### src/rtl/unidade_controle_multiciclo_pkg.sv
// unidade_controle_multiciclo_pkg: states, opcodes, ULA/PC codes and the ISA decode table
package unidade_controle_pkg;

    typedef enum logic [3:0] {
        INICIO, BUSCA, DECODIFICA, EXECUTA, MEMORIA, ESCRITA, ESPERA_ENTRADA, SAIDA, PARADO
    } estado_t;

    localparam int unsigned OP_NOP = 0,  OP_ADD = 1,  OP_SUB = 2,  OP_AND = 3,  OP_OR = 4;
    localparam int unsigned OP_XOR = 5,  OP_NOR = 6,  OP_SLT = 7,  OP_SLL = 8,  OP_SRL = 9;
    localparam int unsigned OP_ADDI = 10, OP_SUBI = 11, OP_BEQ = 12, OP_BNE = 13, OP_ANDI = 14;
    localparam int unsigned OP_SWR = 15, OP_J = 16, OP_HALT = 18, OP_IN = 19, OP_OUT = 20;
    localparam int unsigned OP_ORI = 22, OP_LW = 23, OP_SW = 24, OP_LWR = 26, OP_JR = 27;
    localparam int unsigned OP_SLTI = 28, OP_NOT = 29, OP_MUL = 30, OP_LI = 31;

    localparam logic [3:0] ULA_ADD = 4'd0, ULA_SUB = 4'd1, ULA_AND = 4'd2, ULA_OR = 4'd3;
    localparam logic [3:0] ULA_XOR = 4'd4, ULA_NOR = 4'd5, ULA_SLT = 4'd6, ULA_SLL = 4'd7;
    localparam logic [3:0] ULA_SRL = 4'd8, ULA_NOT = 4'd9, ULA_MUL = 4'd10, ULA_PASSB = 4'd11;

    localparam logic [2:0] PC_MAIS1 = 3'b000, PC_J = 3'b001, PC_BRANCH = 3'b010, PC_JR = 3'b011;

    typedef struct packed {
        logic [3:0] ula;
        logic       sel_ula;
        logic       sel_end;
    } ula_op_t;

    // Opcodes outside the table (including anything >= 32) decode as an all-zero nop entry
    function automatic ula_op_t ula_op(input logic [31:0] op);
        ula_op_t r;
        r = '0;
        case (op)
            OP_SUB, OP_SUBI, OP_BEQ, OP_BNE: r.ula = ULA_SUB;
            OP_AND, OP_ANDI:                 r.ula = ULA_AND;
            OP_OR, OP_ORI:                   r.ula = ULA_OR;
            OP_XOR:                          r.ula = ULA_XOR;
            OP_NOR:                          r.ula = ULA_NOR;
            OP_SLT, OP_SLTI:                 r.ula = ULA_SLT;
            OP_SLL:                          r.ula = ULA_SLL;
            OP_SRL:                          r.ula = ULA_SRL;
            OP_NOT:                          r.ula = ULA_NOT;
            OP_MUL:                          r.ula = ULA_MUL;
            OP_LI:                           r.ula = ULA_PASSB;
            default:                         r.ula = ULA_ADD;
        endcase
        r.sel_ula = op inside {OP_ADDI, OP_SUBI, OP_ANDI, OP_ORI, OP_SLTI, OP_LI, OP_LW, OP_SW};
        r.sel_end = op inside {[OP_ADD:OP_SRL], OP_NOT, OP_MUL};
        return r;
    endfunction

endpackage

### src/rtl/unidade_controle_multiciclo_if.sv
// unidade_controle_multiciclo_if: IR/datapath/IO signals between control unit (master) and datapath (slave)
interface unidade_controle_multiciclo_if #(
    parameter int OPCODE_WIDTH   = 5,
    parameter int ULA_CTRL_WIDTH = 4
);
    logic [OPCODE_WIDTH-1:0]   opcode;
    logic                      zero, entradaValida, saidaPronta, passo;
    logic                      irEscrita, pcEscrita, regEscrita, memDadosLeitura, memDadosEscrita;
    logic                      selecionaULA, selecionaRegDado, selecionaEndEscrita, selecionaSwitch;
    logic                      estagioEntradaUC, estagioSaidaUC, halt;
    logic [2:0]                pcControle;
    logic [ULA_CTRL_WIDTH-1:0] ulaControle;
    logic [3:0]                estado;

    modport master (
        input  opcode, zero, entradaValida, saidaPronta, passo,
        output irEscrita, pcEscrita, pcControle, regEscrita, memDadosLeitura, memDadosEscrita,
               selecionaULA, selecionaRegDado, selecionaEndEscrita, selecionaSwitch, ulaControle,
               estagioEntradaUC, estagioSaidaUC, halt, estado
    );

    modport slave (
        output opcode, zero, entradaValida, saidaPronta, passo,
        input  irEscrita, pcEscrita, pcControle, regEscrita, memDadosLeitura, memDadosEscrita,
               selecionaULA, selecionaRegDado, selecionaEndEscrita, selecionaSwitch, ulaControle,
               estagioEntradaUC, estagioSaidaUC, halt, estado
    );
endinterface

### src/rtl/unidade_controle_multiciclo.sv
// unidade_controle_multiciclo: multi-cycle control FSM; PASSO_A_PASSO_EN gates BUSCA on the passo pulse
module unidade_controle_multiciclo
    import unidade_controle_pkg::*;
#(
    parameter int OPCODE_WIDTH   = 5,
    parameter int ULA_CTRL_WIDTH = 4,
    parameter int MEM_LATENCIA   = 1
) (
    input logic                         clock,
    input logic                         reset,
    unidade_controle_multiciclo_if.master uc
);
    localparam int CW = $clog2(MEM_LATENCIA + 1);
    localparam logic [CW-1:0] CNT_CARGA = CW'(MEM_LATENCIA - 1);

    estado_t       estado_q, estado_d;
    logic [CW-1:0] cnt_q, cnt_d;
    logic [31:0]   op;
    ula_op_t       dec;
    logic          is_ula, is_load, is_store;

    assign op       = 32'(uc.opcode[OPCODE_WIDTH-1:0]);
    assign dec      = ula_op(op);
    assign is_ula   = op inside {[OP_ADD:OP_SUBI], OP_ANDI, OP_ORI, [OP_SLTI:OP_LI]};
    assign is_load  = op inside {OP_LW, OP_LWR};
    assign is_store = op inside {OP_SW, OP_SWR};
    assign uc.estado = estado_q;

`ifndef PASSO_A_PASSO_EN
    logic unused_passo;
    assign unused_passo = uc.passo;
`endif

    // State and memory wait counter registers
    always_ff @(posedge clock) begin
        if (reset) begin
            estado_q <= INICIO;
            cnt_q    <= '0;
        end else begin
            estado_q <= estado_d;
            cnt_q    <= cnt_d;
        end
    end

    // Next state and Moore/Mealy control outputs
    always_comb begin
        estado_d               = estado_q;
        cnt_d                  = cnt_q;
        uc.irEscrita           = 1'b0;
        uc.pcEscrita           = 1'b0;
        uc.pcControle          = PC_MAIS1;
        uc.regEscrita          = 1'b0;
        uc.memDadosLeitura     = 1'b0;
        uc.memDadosEscrita     = 1'b0;
        uc.selecionaULA        = 1'b0;
        uc.selecionaRegDado    = 1'b0;
        uc.selecionaEndEscrita = 1'b0;
        uc.selecionaSwitch     = 1'b0;
        uc.ulaControle         = '0;
        uc.estagioEntradaUC    = 1'b0;
        uc.estagioSaidaUC      = 1'b0;
        uc.halt                = 1'b0;
        if (estado_q inside {DECODIFICA, EXECUTA, MEMORIA, ESCRITA}) begin
            uc.ulaControle         = ULA_CTRL_WIDTH'(dec.ula);
            uc.selecionaULA        = dec.sel_ula;
            uc.selecionaEndEscrita = dec.sel_end;
        end
        case (estado_q)
            INICIO: estado_d = BUSCA;
            BUSCA: begin
`ifdef PASSO_A_PASSO_EN
                uc.irEscrita = uc.passo;
                estado_d     = uc.passo ? DECODIFICA : BUSCA;
`else
                uc.irEscrita = 1'b1;
                estado_d     = DECODIFICA;
`endif
            end
            DECODIFICA: estado_d = op == OP_HALT ? PARADO :
                                   op == OP_IN   ? ESPERA_ENTRADA :
                                   op == OP_OUT  ? SAIDA : EXECUTA;
            EXECUTA: begin
                if (is_load || is_store) begin
                    estado_d = MEMORIA;
                    cnt_d    = CNT_CARGA;
                end else if (is_ula) begin
                    estado_d = ESCRITA;
                end else begin
                    uc.pcEscrita  = 1'b1;
                    uc.pcControle = (op == OP_BEQ && uc.zero) || (op == OP_BNE && !uc.zero) ? PC_BRANCH :
                                    op == OP_J  ? PC_J :
                                    op == OP_JR ? PC_JR : PC_MAIS1;
                    estado_d      = BUSCA;
                end
            end
            MEMORIA: begin
                uc.memDadosLeitura = is_load;
                uc.memDadosEscrita = is_store && cnt_q == CNT_CARGA;
                if (cnt_q == '0) begin
                    uc.pcEscrita = is_store;
                    estado_d     = is_load ? ESCRITA : BUSCA;
                end else begin
                    cnt_d = cnt_q - 1'b1;
                end
            end
            ESCRITA: begin
                uc.regEscrita       = 1'b1;
                uc.pcEscrita        = 1'b1;
                uc.selecionaRegDado = is_load;
                uc.selecionaSwitch  = op == OP_LWR || op == OP_IN;
                estado_d            = BUSCA;
            end
            ESPERA_ENTRADA: begin
                uc.estagioEntradaUC = 1'b1;
                uc.selecionaSwitch  = 1'b1;
                estado_d            = uc.entradaValida ? ESCRITA : ESPERA_ENTRADA;
            end
            SAIDA: begin
                uc.estagioSaidaUC = 1'b1;
                uc.pcEscrita      = uc.saidaPronta;
                estado_d          = uc.saidaPronta ? BUSCA : SAIDA;
            end
            PARADO: uc.halt = 1'b1;
            default: estado_d = INICIO;
        endcase
    end
endmodule
### src/flat_wrapper.sv
// flat-port wrapper written by rule: the top's interface ports become plain ports
module unidade_controle_multiciclo_flat import unidade_controle_pkg::*;
#(
    parameter int OPCODE_WIDTH   = 5,
    parameter int ULA_CTRL_WIDTH = 4,
    parameter int MEM_LATENCIA   = 1
)
  (clock, reset, uc_opcode, uc_zero, uc_entradaValida, uc_saidaPronta, uc_passo, uc_irEscrita, uc_pcEscrita, uc_pcControle, uc_regEscrita, uc_memDadosLeitura, uc_memDadosEscrita, uc_selecionaULA, uc_selecionaRegDado, uc_selecionaEndEscrita, uc_selecionaSwitch, uc_ulaControle, uc_estagioEntradaUC, uc_estagioSaidaUC, uc_halt, uc_estado);
  unidade_controle_multiciclo_if #(.OPCODE_WIDTH(OPCODE_WIDTH), .ULA_CTRL_WIDTH(ULA_CTRL_WIDTH)) uc_i ();
  input logic clock;
  input logic reset;
  input wire logic [$bits(uc_i.opcode)-1:0] uc_opcode;
  input wire logic [$bits(uc_i.zero)-1:0] uc_zero;
  input wire logic [$bits(uc_i.entradaValida)-1:0] uc_entradaValida;
  input wire logic [$bits(uc_i.saidaPronta)-1:0] uc_saidaPronta;
  input wire logic [$bits(uc_i.passo)-1:0] uc_passo;
  output wire logic [$bits(uc_i.irEscrita)-1:0] uc_irEscrita;
  output wire logic [$bits(uc_i.pcEscrita)-1:0] uc_pcEscrita;
  output wire logic [$bits(uc_i.pcControle)-1:0] uc_pcControle;
  output wire logic [$bits(uc_i.regEscrita)-1:0] uc_regEscrita;
  output wire logic [$bits(uc_i.memDadosLeitura)-1:0] uc_memDadosLeitura;
  output wire logic [$bits(uc_i.memDadosEscrita)-1:0] uc_memDadosEscrita;
  output wire logic [$bits(uc_i.selecionaULA)-1:0] uc_selecionaULA;
  output wire logic [$bits(uc_i.selecionaRegDado)-1:0] uc_selecionaRegDado;
  output wire logic [$bits(uc_i.selecionaEndEscrita)-1:0] uc_selecionaEndEscrita;
  output wire logic [$bits(uc_i.selecionaSwitch)-1:0] uc_selecionaSwitch;
  output wire logic [$bits(uc_i.ulaControle)-1:0] uc_ulaControle;
  output wire logic [$bits(uc_i.estagioEntradaUC)-1:0] uc_estagioEntradaUC;
  output wire logic [$bits(uc_i.estagioSaidaUC)-1:0] uc_estagioSaidaUC;
  output wire logic [$bits(uc_i.halt)-1:0] uc_halt;
  output wire logic [$bits(uc_i.estado)-1:0] uc_estado;
  assign uc_i.opcode = uc_opcode;
  assign uc_i.zero = uc_zero;
  assign uc_i.entradaValida = uc_entradaValida;
  assign uc_i.saidaPronta = uc_saidaPronta;
  assign uc_i.passo = uc_passo;
  assign uc_irEscrita = uc_i.irEscrita;
  assign uc_pcEscrita = uc_i.pcEscrita;
  assign uc_pcControle = uc_i.pcControle;
  assign uc_regEscrita = uc_i.regEscrita;
  assign uc_memDadosLeitura = uc_i.memDadosLeitura;
  assign uc_memDadosEscrita = uc_i.memDadosEscrita;
  assign uc_selecionaULA = uc_i.selecionaULA;
  assign uc_selecionaRegDado = uc_i.selecionaRegDado;
  assign uc_selecionaEndEscrita = uc_i.selecionaEndEscrita;
  assign uc_selecionaSwitch = uc_i.selecionaSwitch;
  assign uc_ulaControle = uc_i.ulaControle;
  assign uc_estagioEntradaUC = uc_i.estagioEntradaUC;
  assign uc_estagioSaidaUC = uc_i.estagioSaidaUC;
  assign uc_halt = uc_i.halt;
  assign uc_estado = uc_i.estado;
  unidade_controle_multiciclo #(.OPCODE_WIDTH(OPCODE_WIDTH), .ULA_CTRL_WIDTH(ULA_CTRL_WIDTH), .MEM_LATENCIA(MEM_LATENCIA)) u_core (.clock(clock), .reset(reset), .uc(uc_i));
endmodule
### config.mk
export PLATFORM = ihp-sg13g2
export DESIGN_NAME = unidade_controle_multiciclo_flat
export DESIGN_NICKNAME = d
export VERILOG_FILES = /design/src/rtl/unidade_controle_multiciclo_pkg.sv /design/src/rtl/unidade_controle_multiciclo_if.sv /design/src/rtl/unidade_controle_multiciclo.sv /design/src/flat_wrapper.sv
export SDC_FILE = /design/constraint.sdc
export NUM_CORES = 1
export LEC_CHECK = 0
export BUFFER_PORTS_ARGS = -buffer_cell sg13g2_buf_2
export CORE_UTILIZATION = 30
export DETAILED_ROUTE_END_ITERATION = 8
export GPL_ROUTABILITY_DRIVEN = 0
export GPL_TIMING_DRIVEN = 0
export PLACE_DENSITY = 0.53
export SLEW_MARGIN = 20
export SYNTH_ARGS = -nofsm -noshare
export SYNTH_HDL_FRONTEND = slang
export SYNTH_SLANG_ARGS = --single-unit
### constraint.sdc
create_clock -name clock -period 1.1 [get_ports clock]
set_input_delay 0 -clock clock [delete_from_list [all_inputs] [get_ports clock]]
set_output_delay 0 -clock clock [all_outputs]
set_load 0.02 [all_outputs]
* Yosys cells after proc, flatten, opt, wreduce, memory -nomap -nowiden *
Memory sizes are Yosys's and may differ from the RTL's.
Index checks and enable logic that the tools add are counted.

word-level totals
  flip-flop bits (word level) = 5
  memory bits (read-only) = 128
  output and inout port bits = 23
  logic and storage cells = 96
  memories kept = 1

memory list
  name              depth  width  rd ports  clocked after Yosys merged registers in  write ports  line                                   text
  (name not given)  32     4      1         0                                        0            unidade_controle_multiciclo_pkg.sv:31  case (op)

operators by class
  add/subtract/negate cells = 1
  magnitude comparators = 5
  equal/unequal tests = 29
  multiplexer cells = 35
  bitwise gates (word level) = 2
  reductions and logical operators = 21

operators by type and width
  operator                                                        number
  equality test 5 bit, second input constant                      13
  case mux 4 bit (8 select lines)                                 1
  equality test 5 x 4 -> 1 bit, second input constant             6
  2-to-1 mux 3 bit                                                9
  2-to-1 mux 4 bit                                                5
  equality test 4 x 3 -> 1 bit, second input constant             4
  2-to-1 mux 1 bit                                                15
  less-or-equal comparator 5 x 4 -> 1 bit, second input constant  2
  equality test 4 x 2 -> 1 bit, second input constant             2
  nonzero test 4 bit                                              2
  nonzero test 8 bit                                              1
  logical AND 1 bit                                               6
  nonzero test 2 bit                                              3
  >= comparator 5 x 1 -> 1 bit, second input constant             1
  >= comparator 5 bit, second input constant                      1
  less-or-equal comparator 5 bit, second input constant           1
  equality test 4 x 1 -> 1 bit, second input constant             1
  equality test 4 bit, second input constant                      1
  zero test 4 bit                                                 1
  2-to-1 mux 2 bit                                                2
  inequality test 2 bit, second input constant                    2
  case mux 1 bit (2 select lines)                                 2
  case mux 1 bit (4 select lines)                                 1
  AND reduction 2 bit                                             2
  other kinds (6)                                                 9

* Longest topological paths before layout *
Gate-level depths: netlist (run 1).

  word-level depth = 7
  depth in mapped cells = 6

* Worst setup path before layout (run 1) *
Ideal clock, no wire load.

  kind = register -> register
  start = register u_core.estado_q[3], in the netlist u_core.uc.estado[3]
  end = register u_core.estado_q[2], in the netlist u_core.uc.estado[2]
  library setup time = 122 ps
  data arrival time = 924 ps
  data required time = 978 ps
  path slack = 54 ps
  cell stages (with the launch flop) = 5
  path buffers = 0
  cell sequence = dfrbpq_1 -> inv_1 -> nor4_1 -> or2_1 -> o21ai_1

between the ends
  cells in the longest elaborated chain, start to end = 3
  elaborated cells between the ends (all ways) = 14
  those cells by class = eq/ne (9); mux (1); bitwise (1); reduce/logical (3)

ends and longest elaborated chain
  item                                                                           line                               text
  from (decl)                                                                    unidade_controle_multiciclo.sv:16  estado_t estado_q, estado_d;
  from (signal assigned)                                                         unidade_controle_multiciclo.sv:40  estado_q <= estado_d;
  equality test 4 x 3 -> 1 bit (tied with other cells)                           unidade_controle_multiciclo.sv:68  case (estado_q)
  OR reduction 2 bit (no source line) (tied with other cells)                    n/a
  case mux 4 bit (8 select lines) / AND reduction 2 bit (equally long branches)  n/a

Several ways; a longest one is shown, not always the timed one.
A chain may end at the register's enable or synchronous reset.

* Worst setup path after layout (run 1) *
  start = register u_core.estado_q[0], in the netlist u_core.uc.estado[0]
  end = output port uc_selecionaSwitch

between the ends
  cells in the longest elaborated chain, start to end = 2
  elaborated cells between the ends (all ways) = 3
  those cells by class = eq/ne (2); mux (1)

ends and longest elaborated chain
  item                               line                               text
  equality test 4 x 3 -> 1 bit       unidade_controle_multiciclo.sv:68
  case mux 1 bit (2 select lines) *  unidade_controle_multiciclo.sv:68
  to (decl)                          flat_wrapper.sv:26                 output wire logic [$bits(uc_i.selecionaSwitch)-1:0] uc_selecionaSwitch;

Mark *: on every way between the ends. The rest lies on a longest branch, timed or not.

==> results of run 1 <==
repair_timing:
action,CTS,global route
gates cloned,0,0
pin swaps,2,4
hold buffers,1,0
resized for setup,6,8
setup buffers,2,4
hold endpoints to repair,1,0
setup endpoints to repair,12,11
cell families after synthesis:
logic type             Yosys count  share of synthesized area
AND/OR/NAND/NOR                 65                      0.400
AO/OA/AOI/OAI                   40                      0.263
buffers and inverters           18                      0.156
flip-flops                       4                      0.131
XOR/XNOR                         3                     0.0291
other                            2                    0.00969
multiplexers                     1                     0.0121
where the power goes:
group / internal, mW / switching (mW)
logic: 0.127 / 0.149
registers: 0.211 / 0.00713
clock network: 0.0989 / 0.0403
through the flow:
stage	instances	TNS (ns)	instance area (sq um)	total power [mW]
2_1_floorplan	136	0	1520	0.390
3_3_place_gp	166	0	1790	0.460
3_5_place_dp	174	-0.0114	1850	0.467
4_1_cts	180	0	1950	0.622
5_1_grt	183	-0.00782	2000	0.671
6_report	183	0	2000	0.634
worst paths after layout:
| check | endpoint | depth (start not counted) |
|---|---|---|
| setup / recovery | uc_selecionaSwitch | 7 |
| hold / removal | u_core.uc.estado[1] | 4 |
| setup reg to reg | u_core.uc.estado[2] | 6 |
| hold reg to reg | u_core.uc.estado[1] | 2 |
synth_stat cells, types with 2 or more instances:
master    instances
dfrbpq_1          4
nor4_1            3
or4_1             2
nor2b_1           6
o21ai_1          12
nor2b_2           2
xnor2_1           2
a22oi_1          10
nand2_1          12
nand3_1           3
a21o_1            2
nor3_2            2
nor2_1           11
or2_1             3
buf_8             6
nor2_2            2
buf_4             2
nand2b_1          7
nor3_1            6
inv_1             6
a21oi_1          15
and2_1            3
inv_2             2
layer usage:
| layer | global-route usage | part of all wire | up-vias |
|---|---|---|---|
| Metal4 | 0 | 0.020 | 0 |
| Metal1 | - | - | 557 |
| Metal3 | 0.0828 | 0.44 | 17 |
| Metal5 | 0 | 0 | - |
| Metal2 | 0.123 | 0.54 | 458 |
cell type report:
| class | instances | area (sq um) |
|---|---|---|
| tie | 5 | 36.3 |
| timing repair buffer | 45 | 435 |
| multi-input combinational | 109 | 1070 |
| sequential | 4 | 201 |
| fill | 334 | 2760 |
| inverter | 8 | 58.1 |
| buffer | 9 | 163 |
| clock buffer | 3 | 43.5 |
tightest hold or removal path, cell delays in order:
cell     delay, ns
buf_2         0.06
nor2_1        0.04
a21oi_1       0.11
nor3_1        0.05
cell usage in the layout (no fill, tap or decap), types with 5 or more instances in the layout:
cell type and n:
a21oi_1 14, nor3_1 6, nor2_1 11, buf_4 6, nand2_1 10, buf_1 13, a22oi_1 10, buf_8 5
nor2b_1 6, o21ai_1 12, buf_2 31, inv_1 6, nand2b_1 7
==> results.ini, run 1 <==
[routing]
drt_iter0_markers=50
route.metal3.wl_um=1800
routed_wl_um=4060
metal2_length_um=2180
vias=1032
wl_metal4_um=81
ant_nets=0
drc=0
avgRoutedWirePerCell_um=22.2
viasPerCell=5.64
drtPass1Iterations=4

[final_layout]
drive_gt1_frac=0.311
area_delta_synth_final_pct=33.8
nets=196
final_util=0.420
antenna_cells=0
largest_reg_flops=4

[power_and_ir_drop]
ir_drop_uv=5440
powerDensity_mw_per_mm2=316
p_leak_nw=181

[clock_tree]
clk_latency_ns=0.15
path_clk_slew_ns=0.03
cts_max_level=1
cts_tree=built
cts_made_buffers=3
cts-root-buf=buf_4
clock_path_buffers=2
cts_sinks=4

[grt]
grt_pass1_vias=1100
grt_pass1_wl_um=6420
grt_max_degree=9
antenna_found_initial=0
grt-ovfl-total=0
grt_usage=0.0502

[die]
rows=18
start_util=0.314
die_w_um=106
core_sq_mm=0.00477
io_pins=34
tap_cells=0
die_height_um=106
die_area_sq_mm=0.0112

[worst_setup_path]
cp_max_fo=8
worst_ep_arrival_time_ns=1.00
crit_type=reg -> out
critical_path.top_delay_family=simple AND/OR/NAND/NOR gates
reg2reg_from=u_core.uc.estado[2]
cp-end-kind=output pin
crit_buf_inv=3
setup.worst_path.start=u_core.uc.estado[0]
crit_required_ns=1.10
critPathSlowestCell=dfrbpq_2
critPathMostFrequentCell=nand2b_1
r2r_slack_ns=0.11
critPathMaxStageDelay_ns=0.20
cp_cell_sequence=buf_8 > buf_4 > and3_1 > nand3_1 > nand2b_1 > nand2b_1 > buf_2
start_kind=flop

[hold_path]
hold_start=uc_saidaPronta
hold_path.class=in -> reg

[synth]
synthTopCellsByArea=dfrbpq_1 (13%), buf_8 (9.4%), a21oi_1 (9.1%)
syn_inst=133
synth_top_area_frac=0.131
ys_seq_area_frac=0.131
synth.avg_cell_area_sq_um=11.3
synth-seq-cells=4
syn-cell-area_sq_mm=0.00150
yosysWarningCount=1
ys_types=33
synth_top_area_cell=dfrbpq_1
synthFlopType=dfrbpq_1

[timing]
holdWs_ns=0.133
maxSlewViolCount=0
fin_ws_ns=0.100
slew_headroom=0.926
tightest_slew_ns=0.185
max_freq_mhz=1000
period_share=0.909
hold_viol=0
setup_violations=0
drv_fanout=0
min_period_ns=1.00
clock_skew_ns=0.00110

[placed_design]
pre_cts_ws_ns=-0.0114
portBuffers=30
dp_hpwl_um=3340

[job]
maxCapViolations=0

[status]
status=completed

Power figures use the tool's default switching activity.
==> run 2: changes to the inputs <==
Settings changed: CORE_MARGIN from default to 24, SLEW_MARGIN 20 to default.
==> run 2 against run 1 <==
  * Wire length is 3.1% higher
  * Flip-flop and latch count unchanged
  * Core utilization fell by 0.63 points
  * Largest power group unchanged
==> results.ini, run 2 (synthesized netlist as in run 1, its figures left out) <==
[status]
status=completed

[worst_setup_path]
cp_max_fo=8
cp_cell_sequence=buf_8 > buf_8 > inv_8 > nand3_1 > nor3_2 > a21oi_2 > o21ai_1 > buf_2
crit_type=reg -> out
critPathMaxStageDelay_ns=0.19
critPathMostFrequentCell=buf_8
crit_buf_inv=4
critPathSlowestCell=dfrbpq_2
crit_required_ns=1.10
worst_ep_arrival_time_ns=1.03
cp-end-kind=output pin
start_kind=flop
critical_path.top_delay_family=buffers and inverters

[job]
maxCapViolations=0

[clock_tree]
clock_path_buffers=2
cts_max_level=1
cts-root-buf=buf_4
cts_sinks=4
cts_tree=built
cts_made_buffers=3
path_clk_slew_ns=0.03
clk_latency_ns=0.15

[timing]
tightest_slew_ns=0.194
drv_fanout=0
clock_skew_ns=0.000411
max_freq_mhz=973
fin_ws_ns=0.0722
hold_viol=0
setup_violations=0
min_period_ns=1.03
period_share=0.934
slew_headroom=0.922
maxSlewViolCount=0

[final_layout]
final_common_cell=buf_2
most-common-layout-cells=buf_2 (31), a21oi_1 (14), o21ai_1 (12)
largest_reg_flops=4
drive_gt1_frac=0.326
nets=194
area_delta_synth_final_pct=32.7
antenna_cells=0

[die]
die_area_sq_mm=0.0141
die_height_um=119
die_w_um=119
start_util=0.312
core_sq_mm=0.00480
tap_cells=0
rows=18
io_pins=34

[placed_design]
portBuffers=30
dp_hpwl_um=3520
pre_cts_ws_ns=-0.00861

[grt]
grt_pass1_vias=1083
grt_max_degree=9
grt-ovfl-total=0
antenna_found_initial=0
grt_pass1_wl_um=6490
grt_usage=0.0404

[hold_path]
hold_path.class=in -> reg

[routing]
avgRoutedWirePerCell_um=23.1
drc=0
drtPass1Iterations=4
ant_nets=0
drt_iter0_markers=62
routed_wl_um=4180
vias=1049
viasPerCell=5.80

[power_and_ir_drop]
p_leak_nw=183
power.total_uw=628
ir_drop_uv=2020
powerDensity_mw_per_mm2=316

[run 2: through the flow]
stage          hold WS [ns]  cells  instance area [sq um]  utilization  TNS [ns]
6_report              0.116    181                   1990        0.414         0
3_3_place_gp          0.152    166                   1790        0.373         0
2_1_floorplan        0.0601    136                   1520            -         0
4_1_cts               0.116    180                   1950        0.405         0
3_5_place_dp          0.153    174                   1850        0.385  -0.00861
5_1_grt               0.131    181                   1990        0.414  -0.00549
[run 2: worst reg2reg max path, delay by kind of cell, from the launching register on]
kind | cells | stage delay [ns]
and+or+nand+nor | 2 | 0.24
buffers and inverters | 4 | 0.29
AOI/OAI and AO/OA | 2 | 0.15
DFF | 1 | 0.19
[run 2: where the power goes]
part	total (mW)	switching [mW]	internal, mW
combinational	0.275	0.148	0.127
clock	0.137	0.0383	0.0989
sequential	0.217	0.00554	0.211
[run 2: what timing repair did]
item | in CTS | in global routing
setup buffers | 2 | 1
hold buffers | 1 | 0
gates cloned | 0 | 0
pin swaps | 2 | 4
endpoints found under the hold margin | 1 | 0
setup endpoints to repair | 13 | 12
resized for setup | 6 | 8
[run 2: worst paths after layout]
check	from	to	slack [ns]	depth (start not counted)
max	u_core.uc.estado[1]	uc_pcEscrita	0.07	8
max reg2reg	u_core.uc.estado[1]	u_core.uc.estado[2]	0.11	8
min	uc_saidaPronta	u_core.uc.estado[1]	0.12	4
min reg2reg	u_core.uc.estado[0]	u_core.uc.estado[0]	0.36	2
[run 2: per-layer routing]
layer	track usage	vias up	wire length (um)
Metal3	0.0674	21	1950
Metal5	0	-	0
Metal2	0.0975	469	2170
Metal4	0	0	63
Metal1	-	559	-
[run 2: cell type report]
class / count / area (sq um)
Buffer: 10 / 187
Clock buffer: 3 / 43.5
Fill cell: 341 / 2810
Inverter: 8 / 58.1
Multi-Input combinational cell: 109 / 1070
Sequential cell: 4 / 201
Tie cell: 5 / 36.3
Timing Repair Buffer: 42 / 392
==> run 3: changes to the inputs <==
Settings changed: CELL_PAD_IN_SITES_DETAIL_PLACEMENT from default to 1, CELL_PAD_IN_SITES_GLOBAL_PLACEMENT from default to 1, PLACE_DENSITY 0.53 to 0.69, RECOVER_POWER from default to 50.
==> run 3 against run 2 <==
  * Via count rose by 4.4%
  * Clock skew is 0.0011 ns higher
  * Fmax is 0.84% higher
  * Critical endpoint is now uc_memDadosLeitura
  * Largest cell class unchanged
  * Largest power group unchanged
==> results.ini, run 3 (synthesized netlist as in run 1, its figures left out) <==
[power_and_ir_drop]
p_leak_nw=164
ir_drop_uv=1960
power.total_uw=646
powerDensity_mw_per_mm2=321

[routing]
drc=0
vias=1095
viasPerCell=5.95
ant_nets=0
routed_wl_um=4710
drtPass1Iterations=4
avgRoutedWirePerCell_um=25.6
drt_iter0_markers=57

[clock_tree]
cts-root-buf=buf_4
path_clk_slew_ns=0.03
cts_max_level=1
clock_path_buffers=2
clk_latency_ns=0.15
cts_sinks=4
cts_tree=built
cts_made_buffers=3

[placed_design]
portBuffers=30
dp.cells=174
pre_cts_ws_ns=-0.0276
dp_hpwl_um=3850

[final_layout]
most-common-layout-cells=buf_2 (23), buf_1 (21), a21oi_1 (13)
nets=197
largest_reg_flops=4
area_delta_synth_final_pct=34.5
final_common_cell=buf_2
regArea_sq_um=201
stdcell_count=184
multi_input_area_sq_mm=0.00107
antenna_cells=0
drive_gt1_frac=0.272
fill_cells=397

[worst_setup_path]
critPathMaxStageDelay_ns=0.21
critPathSlowestCell=dfrbpq_2
cp_max_fo=5
crit_type=reg -> out
cp-end-kind=output pin
worst_ep_arrival_time_ns=1.02
crit_required_ns=1.10
cp_cell_sequence=nor2b_2 > nand3_1 > buf_4 > buf_1 > nor3_2 > buf_2
start_kind=flop

[grt]
grt_max_degree=9
grt-ovfl-total=0
grt_pass1_wl_um=7140
grt_pass1_vias=1106
grt_usage=0.0444
antenna_found_initial=0

[die]
rows=18
io_pins=34
core_sq_mm=0.00480
die_area_sq_mm=0.0141
die_height_um=119
start_util=0.312
tap_cells=0
die_w_um=119

[timing]
period_share=0.927
setup_violations=0
maxSlewViolCount=0
clock_skew_ns=0.00152
hold_viol=0
slew_headroom=0.930
holdWs_ns=0.151
fin_ws_ns=0.0807
tightest_slew_ns=0.175
max_freq_mhz=981
drv_fanout=0
min_period_ns=1.02

[hold_path]
hold_path.class=in -> reg

[status]
status=completed

[job]
maxCapViolations=0

[run 3: cell types whose count changed in the layout (fill, tap and decap cells not counted), sizes merged]
cell	before	now
buf	54	57
[run 3: path summary, 6_finish.rpt]
| check | cells past startpoint | slack (ns) | startpoint | end |
|---|---|---|---|---|
| hold / removal | 4 | 0.15 | uc_saidaPronta | u_core.uc.estado[1] |
| setup reg to reg | 7 | 0.09 | u_core.uc.estado[2] | u_core.uc.estado[2] |
| setup / recovery | 6 | 0.08 | u_core.uc.estado[2] | uc_memDadosLeitura |
| hold reg to reg | 2 | 0.37 | u_core.uc.estado[1] | u_core.uc.estado[1] |
[run 3: layout make-up]
class / count / area share
tie: 5 / 0.0180
buffer: 9 / 0.0810
multi-input combinational: 109 / 0.530
clock buffer: 3 / 0.0216
sequential: 4 / 0.0999
inverter: 8 / 0.0288
timing repair buffer: 46 / 0.221
[run 3: layer usage]
| layer | GRT usage | wire, um | part of all wire | vias up |
|---|---|---|---|---|
| Metal5 | 0 | 0 | 0 | - |
| Metal4 | 0 | 35 | 0.0074 | 0 |
| Metal3 | 0.0704 | 2050 | 0.44 | 14 |
| Metal2 | 0.112 | 2620 | 0.56 | 522 |
| Metal1 | - | - | - | 559 |
[run 3: timing repair]
| item | in CTS | in global routing |
|---|---|---|
| resized for setup | 6 | 10 |
| setup buffers | 2 | 5 |
| hold buffers | 1 | 0 |
| pin swaps | 2 | 6 |
| setup endpoints to repair | 14 | 12 |
| endpoints found under the hold margin | 1 | 0 |
[run 3: report_power, final]
group          switching [mW]  internal, mW  total, mW
registers             0.00737         0.211      0.218
clock network          0.0425        0.0990      0.142
logic                   0.156         0.130      0.286
total                   0.206         0.440      0.646
[run 3: critical path, delay by kind of cell, from the launching register on]
| family | cells | cell delay, ns |
|---|---|---|
| and+or+nand+nor | 3 | 0.34 |
| buffers and inverters | 3 | 0.31 |
| DFF | 1 | 0.21 |
[run 3: stage by stage]
stage               setup TNS (ns)  area [sq um]  utilization
finish                           0          2020        0.420
global route             -0.000570          2020        0.420
CTS                              0          1950        0.407
detailed placement         -0.0276          1850        0.385
global placement                 0          1790        0.373
floorplan                        0          1520            -
